==> config.mk <==
export PLATFORM = asap7
export DESIGN_NAME = pipe_stage_chain
export DESIGN_NICKNAME = d
export VERILOG_FILES = /design/src/rtl/pipe_stage_chain.sv
export SDC_FILE = /design/constraint.sdc
export NUM_CORES = 1
export LEC_CHECK = 0
export BUFFER_PORTS_ARGS = -buffer_cell BUFx2_ASAP7_75t_R
export CORE_UTILIZATION = 40
export CORNER = WC
export DETAILED_ROUTE_END_ITERATION = 12
export GPL_TIMING_DRIVEN = 0
export PLACE_DENSITY = 0.7
export SLEW_MARGIN = 25
export SYNTH_ARGS = -nofsm -noshare
export SYNTH_HDL_FRONTEND = slang
export SYNTH_SLANG_ARGS = --single-unit
==> constraint.sdc <==
# times in ps, capacitances in fF
create_clock -name clk -period 700 [get_ports clk]
set_input_delay 140 -clock clk [delete_from_list [all_inputs] [get_ports clk]]
set_output_delay 140 -clock clk [all_outputs]
set_load 2 [all_outputs]
==> src/rtl/pipe_stage_chain.sv <==
// Parametrised pipeline register chain with stall/bubble, range flush, youngest-match forwarding and bubble counter.
// Latency: DEPTH cycles from accept to out_valid; forwarding lookups are combinational from the stage registers.
// Backpressure: in_ready drops during stall, flush or reset, and an unaccepted input is dropped, so upstream must re-present it.
module pipe_stage_chain #(
    parameter int DEPTH  = 4,
    parameter int DATA_W = 32,
    parameter int RD_W   = 5,
    parameter int IDX_W  = $clog2(DEPTH),
    parameter int CNT_W  = 16
) (
    input  logic              clk,
    input  logic              rst,
    input  logic              in_valid,
    input  logic [DATA_W-1:0] in_data,
    input  logic [RD_W-1:0]   in_rd,
    input  logic              in_we,
    output logic              in_ready,
    input  logic              stall_en,
    input  logic [IDX_W-1:0]  stall_stage,
    input  logic              flush_en,
    input  logic [IDX_W-1:0]  flush_stage,
    output logic              out_valid,
    output logic [DATA_W-1:0] out_data,
    output logic [RD_W-1:0]   out_rd,
    output logic              out_we,
    output logic [DEPTH-1:0]  stage_valid,
    input  logic [RD_W-1:0]   lookup_rs1,
    input  logic [RD_W-1:0]   lookup_rs2,
    output logic              fwd1_hit,
    output logic [IDX_W-1:0]  fwd1_sel,
    output logic [DATA_W-1:0] fwd1_data,
    output logic              fwd2_hit,
    output logic [IDX_W-1:0]  fwd2_sel,
    output logic [DATA_W-1:0] fwd2_data,
    output logic [CNT_W-1:0]  bubble_cnt
);

    localparam logic [IDX_W-1:0] LAST = IDX_W'(DEPTH - 1);

    logic [DEPTH-1:0]  valid_q, valid_d;
    logic [DEPTH-1:0]  we_q, we_d;
    logic [DATA_W-1:0] data_q [DEPTH];
    logic [DATA_W-1:0] data_d [DEPTH];
    logic [RD_W-1:0]   rd_q   [DEPTH];
    logic [RD_W-1:0]   rd_d   [DEPTH];
    logic [CNT_W-1:0]  bubble_cnt_q, bubble_cnt_d;

    logic [IDX_W-1:0] stall_k;
    logic [IDX_W-1:0] flush_f;
    logic             freeze;

    // Index fields can only exceed the last stage when DEPTH is not a power of two.
    generate
        if ((1 << IDX_W) > DEPTH) begin : g_clamp
            assign stall_k = (stall_stage > LAST) ? LAST : stall_stage;
            assign flush_f = (flush_stage > LAST) ? LAST : flush_stage;
        end else begin : g_noclamp
            assign stall_k = stall_stage;
            assign flush_f = flush_stage;
        end
    endgenerate

    assign freeze   = stall_en & (stall_k == LAST);
    assign in_ready = ~stall_en & ~flush_en & ~rst;

    always_comb begin
        valid_d[0] = in_valid & in_ready;
        we_d[0]    = in_we & in_ready;
        data_d[0]  = in_data;
        rd_d[0]    = in_rd;
        for (int i = 1; i < DEPTH; i++) begin
            valid_d[i] = valid_q[i-1];
            we_d[i]    = we_q[i-1];
            data_d[i]  = data_q[i-1];
            rd_d[i]    = rd_q[i-1];
        end
        for (int i = 0; i < DEPTH; i++) begin
            if (stall_en) begin
                if (i <= int'(stall_k)) begin
                    valid_d[i] = valid_q[i];
                    we_d[i]    = we_q[i];
                    data_d[i]  = data_q[i];
                    rd_d[i]    = rd_q[i];
                end else if (i == int'(stall_k) + 1) begin
                    valid_d[i] = 1'b0;
                    we_d[i]    = 1'b0;
                    data_d[i]  = '0;
                    rd_d[i]    = '0;
                end
            end
            // Flush is applied last so it overrides any hold from the stall.
            if (flush_en && (i <= int'(flush_f))) begin
                valid_d[i] = 1'b0;
                we_d[i]    = 1'b0;
            end
        end
    end

    assign out_valid = valid_q[DEPTH-1] & ~freeze;
    assign out_data  = data_q[DEPTH-1];
    assign out_rd    = rd_q[DEPTH-1];
    assign out_we    = we_q[DEPTH-1] & out_valid;

    always_comb begin
        bubble_cnt_d = bubble_cnt_q;
        if (!out_valid && (bubble_cnt_q != {CNT_W{1'b1}})) begin
            bubble_cnt_d = bubble_cnt_q + 1'b1;
        end
    end

    always_ff @(posedge clk) begin
        if (rst) begin
            valid_q      <= '0;
            we_q         <= '0;
            bubble_cnt_q <= '0;
            for (int i = 0; i < DEPTH; i++) begin
                data_q[i] <= '0;
                rd_q[i]   <= '0;
            end
        end else begin
            valid_q      <= valid_d;
            we_q         <= we_d;
            bubble_cnt_q <= bubble_cnt_d;
            for (int i = 0; i < DEPTH; i++) begin
                data_q[i] <= data_d[i];
                rd_q[i]   <= rd_d[i];
            end
        end
    end

    assign stage_valid = valid_q;
    assign bubble_cnt  = bubble_cnt_q;

    // Scan oldest to youngest so the youngest producer wins.
    always_comb begin
        fwd1_hit  = 1'b0;
        fwd1_sel  = '0;
        fwd1_data = '0;
        fwd2_hit  = 1'b0;
        fwd2_sel  = '0;
        fwd2_data = '0;
        for (int i = DEPTH - 1; i >= 0; i--) begin
            if (valid_q[i] && we_q[i] && (rd_q[i] == lookup_rs1) && (lookup_rs1 != '0)) begin
                fwd1_hit  = 1'b1;
                fwd1_sel  = IDX_W'(i);
                fwd1_data = data_q[i];
            end
            if (valid_q[i] && we_q[i] && (rd_q[i] == lookup_rs2) && (lookup_rs2 != '0)) begin
                fwd2_hit  = 1'b1;
                fwd2_sel  = IDX_W'(i);
                fwd2_data = data_q[i];
            end
        end
    end

endmodule

==> metrics.log, run 1 <==
INFO  metric fillerInstances = about 2000
INFO  metric netlist_area = 158.0 sq um
INFO  metric synth_xor_xnor_area_share = 4.291%
INFO  metric seq_total_area_yosys = between 30% and 40%
INFO  metric post-route-period-util = 105.2%
INFO  metric startpoint_type = flop
INFO  metric place_congestion = 0.6198
INFO  metric ctsRootBufferMaster = BUFx4
INFO  metric violated_checks = setup timing
INFO  metric design.die.area = around 480 sq um
INFO  metric worst-path-max-fanout = 10
INFO  metric hpwl = around 3.5 mm
INFO  metric layout-drive-gt1-share = roughly 46%
INFO  metric fin_worst_skew = 9.137 ps
INFO  metric wirelength_m2 = 1.755 mm
INFO  metric post_drt_wl_per_cell = just under 3 um
INFO  metric grt.m4_usage = about 4%
INFO  metric post_synthesis_compound_gate_area_fraction = approximately 31%
INFO  metric synthAdderAreaFrac = 0%
INFO  metric maxCapViolCount = 0
INFO  metric dp_slack = -12.29 ps
INFO  metric postLayoutCoreUtil = roughly 49%
INFO  metric global_route.usage.total = 11.93%
INFO  metric clk-insertion-delay-late = ~130 ps
INFO  metric drc = 0
INFO  metric number_of_buffers_inserted_during_clock_tree_synthesis = 17
INFO  metric max_rail_drop_vdd = roughly 1.3 mV
INFO  metric drt_pass1_iterations = 6
INFO  metric largest_net_degree_at_the_start_of_global_routing = 17
INFO  metric p_leak = 2963 nW
INFO  metric min_path_type = in2reg
INFO  metric buffer_ports.inserted = 185
INFO  metric ys_seq_elements = roughly 170
INFO  metric placed_cell_area = ~180 sq um
INFO  metric timing.final.max_slew_violations = 0
INFO  metric synth_nets = around 1300
INFO  metric power_density = ~2900 nW/um^2
INFO  metric groute.layer.m3.usage = roughly a quarter
INFO  metric final.min_clock_period = roughly 740 ps
INFO  metric worst_slew_pin_slew = roughly 140 ps
INFO  metric postRouteWirelength = between 4 and 5 mm
INFO  metric synth_instances = ~1300
INFO  metric global_route.peak_usage_layer = M2
INFO  metric detail_route.iter0.violations = 301
INFO  metric cts_buffer_depth = 2
INFO  metric syn-mean-instance-area = 0.1255 sq um
INFO  metric row_count = 73
INFO  metric first_pass_grt_wire_length = ~7 mm
INFO  metric first_global_vias = 12116
INFO  metric grt_remaining_overflow = 0
INFO  metric vias_per_cell = about 8
INFO  metric cts_hold_buffers = 0
INFO  metric maxSlewHeadroom = between 50% and 60%
INFO  metric share_of_async_settable_or_async_resettable_flops_after_synthesis = 0%
INFO  metric routed-via-count = between 10000 and 15000
INFO  metric synth-main-ff-cell = DFFHQNx1
INFO  metric run_status = complete, but fails checks
INFO  metric clk_pin_slew = ~27 ps
INFO  metric ys_warn_count = 1
INFO  metric timing.fmax = approximately 1400 MHz
INFO  metric yosys.area_share.simple = between 20% and 30%
INFO  metric final_hold_viol_count = 0
INFO  metric worst_ep_required_time = around 560 ps
INFO  metric chipHeight = 21.87 um
INFO  metric critPathKind = reg2out
INFO  metric cts.sink_count = about 170
INFO  metric reg2reg_setup_slack = roughly 240 ps
INFO  metric worst_slack = -36.64 ps
INFO  metric largest_family_of_logic_cells_by_synthesized_area = compound AO/OA/AOI/OAI gates
INFO  metric arrival = around 600 ps
INFO  metric layout_cell_area_excl_fill = about 190 sq um
INFO  metric m4_routed_wirelength = 679 um
INFO  metric timing.final.setup_violations = between 60 and 70
INFO  metric p_r_area_growth_vs_syn = 20.32%
INFO  metric nets = 1565
INFO  metric antenna-diode-count = 0
INFO  metric global_route.usage.m2 = 27.69%
INFO  metric initial_core_util = between 40% and 50%
INFO  metric fp.dieW = around 22 um
INFO  metric end_kind = output port
INFO  metric pin_count = roughly 190
INFO  metric ant_nets = 0
INFO  metric setup_repair_after_global_routing_missed_its_margin = true
INFO  metric m3_length = about 2.3 mm
INFO  metric yosys.cell_types.count = 38
INFO  metric core_area = a little under 400 sq um
INFO  metric maximum_level_of_the_cts_h_tree = 4
INFO  metric cts_tree = done
==> flip-flops by register name (all words and copies together) (netlist names) <==
register / count
bubble_cnt: 16
data_q: 128
rd_q: 20
stage_valid: 4
we_q: 4
==> metal layers <==
| metal | share of wire (%) | vias up |
|---|---|---|
| M3 | 47 | 1146 |
| M7 | 0.041 | - |
| M2 | 36 | 7432 |
| M5 | 2.7 | 4 |
| M6 | 0.041 | 2 |
| M1 | - | 4966 |
| M4 | 14 | 150 |
==> placed cells by master (no fill, tap or decap), types with 47 or more instances in the layout <==
cell,count
AND2x2,92
AO21x1,73
BUFx2,242
BUFx3,104
DFFHQNx1,172
INVx1,97
NOR2x1,47
OA211x2,77
OAI22x1,138
OR3x1,109
==> critical path: stages (launching register included) <==
cell	delay, ps
DFFHQNx1	100
XNOR2x2	65
OR4x2	90
BUFx6f	47
OR3x1	45
OA211x2	52
OAI22x1	25
BUFx3	36
==> area by class of cell <==
type | count | area, sq um | share of cell area [%]
sequential | 172 | 50.16 | 26.38
clock inverter | 4 | 0.3499 | 0.1841
inverter | 98 | 4.301 | 2.263
clock buffer | 27 | 5.803 | 3.053
tap | 146 | 4.257 | 2.240
timing repair buffer | 231 | 19.39 | 10.20
buffer | 160 | 14.45 | 7.601
multi-input combinational | 828 | 91.39 | 48.07
==> what timing repair did <==
item,in CTS,in global routing
gates resized for setup,128,49
pin swaps,32,29
setup buffers,33,9
setup endpoints to repair,70,70
gates cloned,6,0
==> stage by stage <==
step / hold slack [ps] / total power [mW] / instances / setup TNS, ps
global placement: 83.36 / 0.3228 / 1590 / -214.6
global route: 56.77 / 0.5596 / 1666 / -2766
CTS: 59.74 / 0.5475 / 1660 / -1630
detailed placement: 84.04 / 0.3234 / 1590 / -230.0
finish: 62.95 / 0.5492 / 1666 / -1731
floorplan: 80.03 / 0.3063 / 1259 / 0
==> synthesized netlist by cell type (2+ instances only) <==
cell type	number	area share (%)
BUFx2	141	6.5
OA22x2	3	0.28
AND3x1	14	0.78
BUFx3	13	0.72
OAI21x1	7	0.52
NAND3x1	4	0.41
OR4x1	8	0.52
AO32x1	32	2.4
OA21x2	44	2.8
DFFHQNx1	172	32
AO21x1	73	4.0
BUFx12f	3	0.50
BUFx6f	3	0.28
OR3x1	109	6.0
AOI21x1	33	2.4
NAND2x1	43	2.4
XNOR2x2	14	1.4
INVx1	97	2.7
AND5x1	3	0.22
OR5x1	7	0.52
XNOR2x1	3	0.33
OAI22x1	138	13
AND4x1	35	2.3
AND2x2	92	5.1
AOI22x1	2	0.18
OA211x2	77	5.7
XOR2x2	25	2.5
OR2x2	6	0.33
NOR2x1	49	2.7
==> where the power goes <==
group / total (mW) / internal, mW / switching [mW]
Sequential: 0.250 / 0.238 / 0.0110
Combinational: 0.0714 / 0.0327 / 0.0363
Clock: 0.228 / 0.139 / 0.0894
==> cells by family after synthesis <==
group,count (synthesis)
flip-flops,172
buffers and inverters,259
AO/OA/AOI/OAI,410
AND/OR/NAND/NOR,376
XOR/XNOR,42
==> worst paths after layout <==
kind                                from                     endpoint  depth (start not counted)
max              rd_q[3][4]$_SDFFE_PP0P_                 fwd2_data[2]                          7
min                       flush_stage[0]         we_q[1]$_SDFFE_PP0P_                          3
max reg2reg   bubble_cnt[4]$_SDFFE_PP0P_   bubble_cnt[3]$_SDFFE_PP0P_                          6
min reg2reg  bubble_cnt[15]$_SDFFE_PP0P_  bubble_cnt[14]$_SDFFE_PP0P_                          1
Power figures use the tool's default switching activity.
==> inputs of run 2 (changes only) <==
==> constraint.sdc (replaced) <==
# times in ps, capacitances in fF
create_clock -name clk -period 700 [get_ports clk]
set_input_delay 140 -clock clk [delete_from_list [all_inputs] [get_ports clk]]
set_output_delay 140 -clock clk [all_outputs]
set_load 0.5 [all_outputs]
==> run 2 against run 1 <==
Compared with the run above: the flow still finishes with violations (setup timing); first-iteration DRC count down 25%; global-route usage about the same; flip-flop and latch count is the same; sequential share of layout area down 0.22 points; total power hardly changed; sequential power is essentially flat; combinational power rose by 0.7%; clock skew is 0.32 ps lower; non-clock buffer count increased by 11; clock power barely moved; count of clock-buffer cells in the layout unchanged; register-to-register slack is essentially flat.
==> metrics.log, run 2 (same netlist as run 1, synthesis figures left out) <==
INFO  metric post-route-period-util = 105.4%
INFO  metric drt_pass1_iterations = 4
INFO  metric row_count = 73
INFO  metric worst-path-max-fanout = 10
INFO  metric m3_length = 2.293 mm
INFO  metric worst_slack = -37.81 ps
INFO  metric initial_core_util = a little over 40%
INFO  metric postRouteWirelength = a little under 5 mm
INFO  metric run_status = complete, but fails checks
INFO  metric cts_hold_buffers = 0
INFO  metric whs_path_depth = 3
INFO  metric design.die.area = between 400 and 500 sq um
INFO  metric layout_cell_area_excl_fill = ~190 sq um
INFO  metric post_drt_wl_per_cell = ~2.9 um
INFO  metric clk_pin_slew = between 20 and 30 ps
INFO  metric reg2reg_setup_slack = around 240 ps
INFO  metric vias_per_cell = between 8 and 9
INFO  metric dp_slack = -6.665 ps
INFO  metric reg2regPathDepth = 6
INFO  metric first_global_vias = approximately 12000
INFO  metric critPathKind = reg2out
INFO  metric timing.final.setup_violations = 67
INFO  metric layout-drive-gt1-share = 46.57%
INFO  metric hold_path.startpoint = flush_stage[0]
INFO  metric p_leak = between 3000 and 4000 nW
INFO  metric chipHeight = 21.87 um
INFO  metric fp.dieW = 21.87 um
INFO  metric antenna-diode-count = 0
INFO  metric worst_ep_required_time = around 560 ps
INFO  metric worst_slew_pin_slew = between 100 and 150 ps
INFO  metric placedCellCount = about 1600
INFO  metric regMostFlops = data_q
INFO  metric min_path_type = in2reg
INFO  metric p_r_area_growth_vs_syn = 21.35%
INFO  metric pin_count = approximately 190
INFO  metric hpwl = 3.514 mm
INFO  metric drc = 0
INFO  metric timing.fmax = ~1400 MHz
INFO  metric routed-via-count = around 14000
INFO  metric place_congestion = a little over 0.6
INFO  metric final_hold_viol_count = 0
INFO  metric worst_hold_path.endpoint = we_q[1]$_SDFFE_PP0P_
INFO  metric fin_worst_skew = roughly 9 ps
INFO  metric core_area = 390.6 sq um
INFO  metric cts_buffer_depth = 2
INFO  metric capture_point_of_the_worst_reg_to_reg_path = bubble_cnt[3]$_SDFFE_PP0P_
INFO  metric startpoint_type = flop
INFO  metric m4_routed_wirelength = 706 um
INFO  metric largest_net_degree_at_the_start_of_global_routing = 17
INFO  metric maximum_level_of_the_cts_h_tree = 4
INFO  metric max_rail_drop_vdd = 1.493 mV
INFO  metric detail_route.iter0.violations = 225
INFO  metric instances_no_fill = between 1500 and 2000
INFO  metric end_kind = output port
INFO  metric wirelength_m2 = between 1.5 and 2 mm
INFO  metric global_route.usage.total = between 10% and 20%
INFO  metric number_of_buffers_inserted_during_clock_tree_synthesis = 17
INFO  metric buffer_ports.inserted = about 190
INFO  metric ant_nets = 0
INFO  metric post-layout-total-power = 0.5495 mW
INFO  metric layout_commonest_cell = BUFx2
INFO  metric power_density = 2866 nW/um^2
INFO  metric largest_register_ff_count = 128
INFO  metric maxSlewHeadroom = 56.99%
INFO  metric cts_tree = done
INFO  metric timing.final.max_slew_violations = 0
INFO  metric clk-insertion-delay-late = ~130 ps
INFO  metric placed_cell_area = ~180 sq um
INFO  metric setup_repair_after_global_routing_missed_its_margin = true
INFO  metric first_pass_grt_wire_length = 7.011 mm
INFO  metric ff_latch_area = 50.16 sq um
INFO  metric cts.sink_count = roughly 170
INFO  metric nets = ~1600
INFO  metric arrival = between 500 and 600 ps
INFO  metric multi_input_area = about 92 sq um
INFO  metric maxCapViolCount = 0
INFO  metric ctsRootBufferMaster = BUFx4
INFO  metric fillerInstances = between 1500 and 2000
INFO  metric commonest_cells_after_routing_fill_and_taps_aside = BUFx2, DFFHQNx1, OAI22x1, BUFx3, OR3x1
INFO  metric grt_remaining_overflow = 0
INFO  metric final.min_clock_period = approximately 740 ps
INFO  metric violated_checks = setup timing
INFO  metric reg_to_reg_startpoint = bubble_cnt[4]$_SDFFE_PP0P_
==> run 2: cell count changes in the layout (fill, tap and decap cells not counted), sizes merged <==
cell	change
BUF	+11
==> run 2: worst max-delay path by stage <==
stage,from,end
final,rd_q[3][4]$_SDFFE_PP0P_,fwd2_data[2]
after global routing,rd_q[3][4]$_SDFFE_PP0P_,fwd2_data[5]
after CTS,rd_q[3][1]$_SDFFE_PP0P_,fwd2_data[6]
after detailed placement,lookup_rs2[1],fwd2_data[6]
after global placement,lookup_rs2[1],fwd2_data[6]
after floorplan,lookup_rs1[3],fwd1_data[10]
==> run 2: routing by layer <==
| layer | GRT usage [%] | vias up |
|---|---|---|
| M7 | 0 | - |
| M6 | 0 | 0 |
| M5 | 2.988 | 2 |
| M4 | 4.652 | 152 |
| M3 | 23.41 | 1202 |
| M2 | 27.04 | 7400 |
| M1 | - | 4991 |
==> run 2: cell type report <==
cell class | instances | share of cell area (%)
multi-input cells | 828 | 47.96
flip-flops and latches | 172 | 26.16
repair buffers | 244 | 10.87
plain buffers | 158 | 7.339
clock buffers | 27 | 3.027
inverters | 98 | 2.244
well taps | 146 | 2.221
clock inverters | 4 | 0.1825
==> run 2: through the flow <==
stage	hold WS, ps	util [%]	TNS, ps
finish	62.64	49.08	-1438
global route	56.66	49.08	-2473
detailed placement	84.04	44.99	-66.09
CTS	59.74	48.17	-1088
global placement	83.36	44.99	-51.99
floorplan	80.03	-	0
==> run 2: worst max-delay path: stages, from the launching register on <==
cell and delay [ps]:
DFFHQNx1 102, XNOR2x2 66, OR4x2 90, BUFx6f 47
OR3x1 45, OA211x2 52, OAI22x1 26, BUFx3 33
==> run 2: what timing repair did <==
item | 4_1_cts | 5_1_grt
setup buffers | 33 | 21
pin swaps | 28 | 42
resized for setup | 140 | 51
endpoints found under the setup margin | 68 | 69
gates cloned | 3 | 3
==> run 2: report_power, final <==
group	total [mW]	internal, mW	switching (mW)
clock network	0.228	0.139	0.0892
logic	0.0719	0.0334	0.0361
registers	0.250	0.238	0.0110
==> inputs of run 3 (changes only) <==
--- a/config.mk
+++ b/config.mk
@@ -6,8 +6,10 @@
 export NUM_CORES = 1
 export LEC_CHECK = 0
 export BUFFER_PORTS_ARGS = -buffer_cell BUFx2_ASAP7_75t_R
+export CAP_MARGIN = 25
 export CORE_UTILIZATION = 40
 export CORNER = WC
+export CTS_BUF_LIST = BUFx8_ASAP7_75t_R
 export DETAILED_ROUTE_END_ITERATION = 12
 export GPL_TIMING_DRIVEN = 0
 export PLACE_DENSITY = 0.7
==> run 3 against run 2 <==
Compared with the run above: the run still ends with setup timing unresolved; combinational power is 5.1% lower; largest cell class unchanged; core utilization is 2.0 points lower; die area unchanged; count of clock-buffer cells in the layout down 8; sequential share of layout area rose by 1.1 points; clock skew shrank 0.32 ps; cell area fell by 4.1%; setup slack gained 35 ps; total power fell by 12%; via count fell by 1.3%.
==> metrics.log, run 3 (same netlist as run 1, synthesis figures left out) <==
INFO  metric run_status = complete, but fails checks
INFO  metric timing.final.max_slew_violations = 0
INFO  metric final_hold_viol_count = 0
INFO  metric min_path_type = reg2reg
INFO  metric clk_pin_slew = between 20 and 30 ps
INFO  metric largest_register_ff_count = between 100 and 150
INFO  metric internal_power = 0.3460 mW
INFO  metric whs_path_depth = 1
INFO  metric cts.sink_count = ~170
INFO  metric fp.dieW = between 20 and 25 um
INFO  metric p_leak = 2741 nW
INFO  metric power.net_switching = approximately 0.13 mW
INFO  metric antenna-diode-count = 0
INFO  metric hpwl = 3.514 mm
INFO  metric drc = 0
INFO  metric timing_startpoint_of_the_critical_path = lookup_rs2[1]
INFO  metric seq_power_share = between 50 and 60%
INFO  metric placed_cell_area = ~180 sq um
INFO  metric vias_per_cell = 8.215
INFO  metric grt_remaining_overflow = 0
INFO  metric regMostFlops = data_q
INFO  metric fillerInstances = between 2000 and 2500
INFO  metric worst_slew_pin_slew = approximately 130 ps
INFO  metric comb_power_share = ~14%
INFO  metric layout_cell_area_excl_fill = between 150 and 200 sq um
INFO  metric post-route-period-util = 100.4%
INFO  metric placedCellCount = between 1500 and 2000
INFO  metric final.min_clock_period = ~700 ps
INFO  metric nets = around 1600
INFO  metric global_route.usage.total = a little under an eighth
INFO  metric instances_no_fill = about 1700
INFO  metric layout_commonest_cell = BUFx2
INFO  metric worst_slack = -3.051 ps
INFO  metric layout-drive-gt1-share = a little under half
INFO  metric end_kind = output port
INFO  metric fin_worst_skew = between 8 and 9 ps
INFO  metric routed-via-count = around 14000
INFO  metric arrival = 563 ps
INFO  metric first_global_vias = 11999
INFO  metric startpoint_type = input pin
INFO  metric cts_buffer_depth = 2
INFO  metric critPathKind = in2out
INFO  metric ctsRootBufferMaster = BUFx8
INFO  metric worst_ep_required_time = ~560 ps
INFO  metric violated_checks = setup timing
INFO  metric worst-path-max-fanout = 10
INFO  metric power.share.clock = around 34%
INFO  metric timing.final.setup_violations = 4
INFO  metric max_rail_drop_vdd = between 1 and 1.5 mV
INFO  metric maxSlewHeadroom = between 60 and 70%
INFO  metric chipHeight = about 22 um
INFO  metric initial_core_util = between 40% and 50%
INFO  metric postLayoutCoreUtil = a little under half
INFO  metric maxCapViolCount = 0
INFO  metric design.die.area = ~480 sq um
INFO  metric clk-insertion-delay-late = 98 ps
INFO  metric reg2reg_setup_slack = around 250 ps
INFO  metric hold_path.startpoint = bubble_cnt[15]$_SDFFE_PP0P_
INFO  metric row_count = 73
INFO  metric core_area = between 300 and 400 sq um
INFO  metric buffer_ports.inserted = ~190
INFO  metric worst_hold_path.endpoint = bubble_cnt[14]$_SDFFE_PP0P_
INFO  metric p_r_area_growth_vs_syn = 16.43%
INFO  metric drt_pass1_iterations = 4
INFO  metric fin_setup_tns = -4.753 ps
INFO  metric place_congestion = between 0.6 and 0.7
INFO  metric reg_to_reg_startpoint = bubble_cnt[4]$_SDFFE_PP0P_
INFO  metric cts_tree = done
INFO  metric postRouteWirelength = around 4.8 mm
INFO  metric pin_count = 187
INFO  metric timing.fmax = ~1400 MHz
INFO  metric post_drt_wl_per_cell = a little under 3 um
INFO  metric number_of_buffers_inserted_during_clock_tree_synthesis = 17
INFO  metric maximum_level_of_the_cts_h_tree = 4
INFO  metric capture_point_of_the_worst_reg_to_reg_path = bubble_cnt[3]$_SDFFE_PP0P_
INFO  metric p_sw_share = between 20 and 30%
INFO  metric first_pass_grt_wire_length = just under 7 mm
INFO  metric reg2regPathDepth = 6
INFO  metric ant_nets = 0
INFO  metric worst_hold_slack = between 80 and 90 ps
INFO  metric dp_slack = -6.665 ps
INFO  metric post-layout-total-power = 0.4809 mW
INFO  metric commonest_cells_after_routing_fill_and_taps_aside = BUFx2, DFFHQNx1, OAI22x1, OR3x1, INVx1
INFO  metric detail_route.iter0.violations = between 200 and 300
INFO  metric power_density = 2615 nW/um^2
INFO  metric largest_net_degree_at_the_start_of_global_routing = 17
INFO  metric setup_repair_after_global_routing_missed_its_margin = true
-- run 3: timing repair --
item / CTS / global route
cloned: 0 / 1
setup buffers: 18 / 12
hold endpoints to repair: 0 / 0
hold buffers: 0 / 0
resized for setup: 14 / 82
setup endpoints to repair: 42 / 65
pin swaps: 1 / 20
-- run 3: layout make-up --
| type | instances | area (sq um) | area share, % |
|---|---|---|---|
| repair buffers | 216 | 16.77 | 9.115 |
| clock buffers | 19 | 3.324 | 1.807 |
| plain buffers | 160 | 13.27 | 7.213 |
| clock inverters | 12 | 0.8894 | 0.4835 |
| inverters | 98 | 4.301 | 2.338 |
| multi-input cells | 828 | 90.98 | 49.46 |
| flip-flops and latches | 172 | 50.16 | 27.27 |
| well taps | 146 | 4.257 | 2.315 |
-- run 3: critical path: stages --
cell,delay (ps)
BUFx2,39
OR5x1,81
BUFx6f,37
NAND3x1,57
BUFx3,61
NOR2x1,29
OA211x2,56
BUFx2,32
BUFx2,27
-- run 3: power by group through the flow --
stage	Combinational, mW	Clock, mW	Sequential [mW]
after floorplan	0.0495	0	0.256
after global placement	0.0643	0	0.258
after detailed placement	0.0648	0	0.258
after CTS	0.0668	0.164	0.250
after global routing	0.0708	0.170	0.250
final	0.0682	0.163	0.250
-- run 3: how the worst max path moves through the flow --
stage                     to  slack (ps)  cells after the start
6_report         fwd2_sel[1]          -3                      9
5_1_grt         fwd2_data[5]         -13                      7
3_3_place_gp    fwd2_data[6]          -7                      9
4_1_cts         fwd2_data[6]          -5                      7
3_5_place_dp    fwd2_data[6]          -7                      9
2_1_floorplan  fwd1_data[10]         112                      8
-- run 3: per-layer routing --
layer	routed length, um	track usage [%]	vias to the layer above
M1	-	-	4939
M2	1720	27.08	7366
M3	2238	23.28	1112
M4	683	4.547	144
M5	133	2.409	2
M6	0	0	0
M7	0	0	-
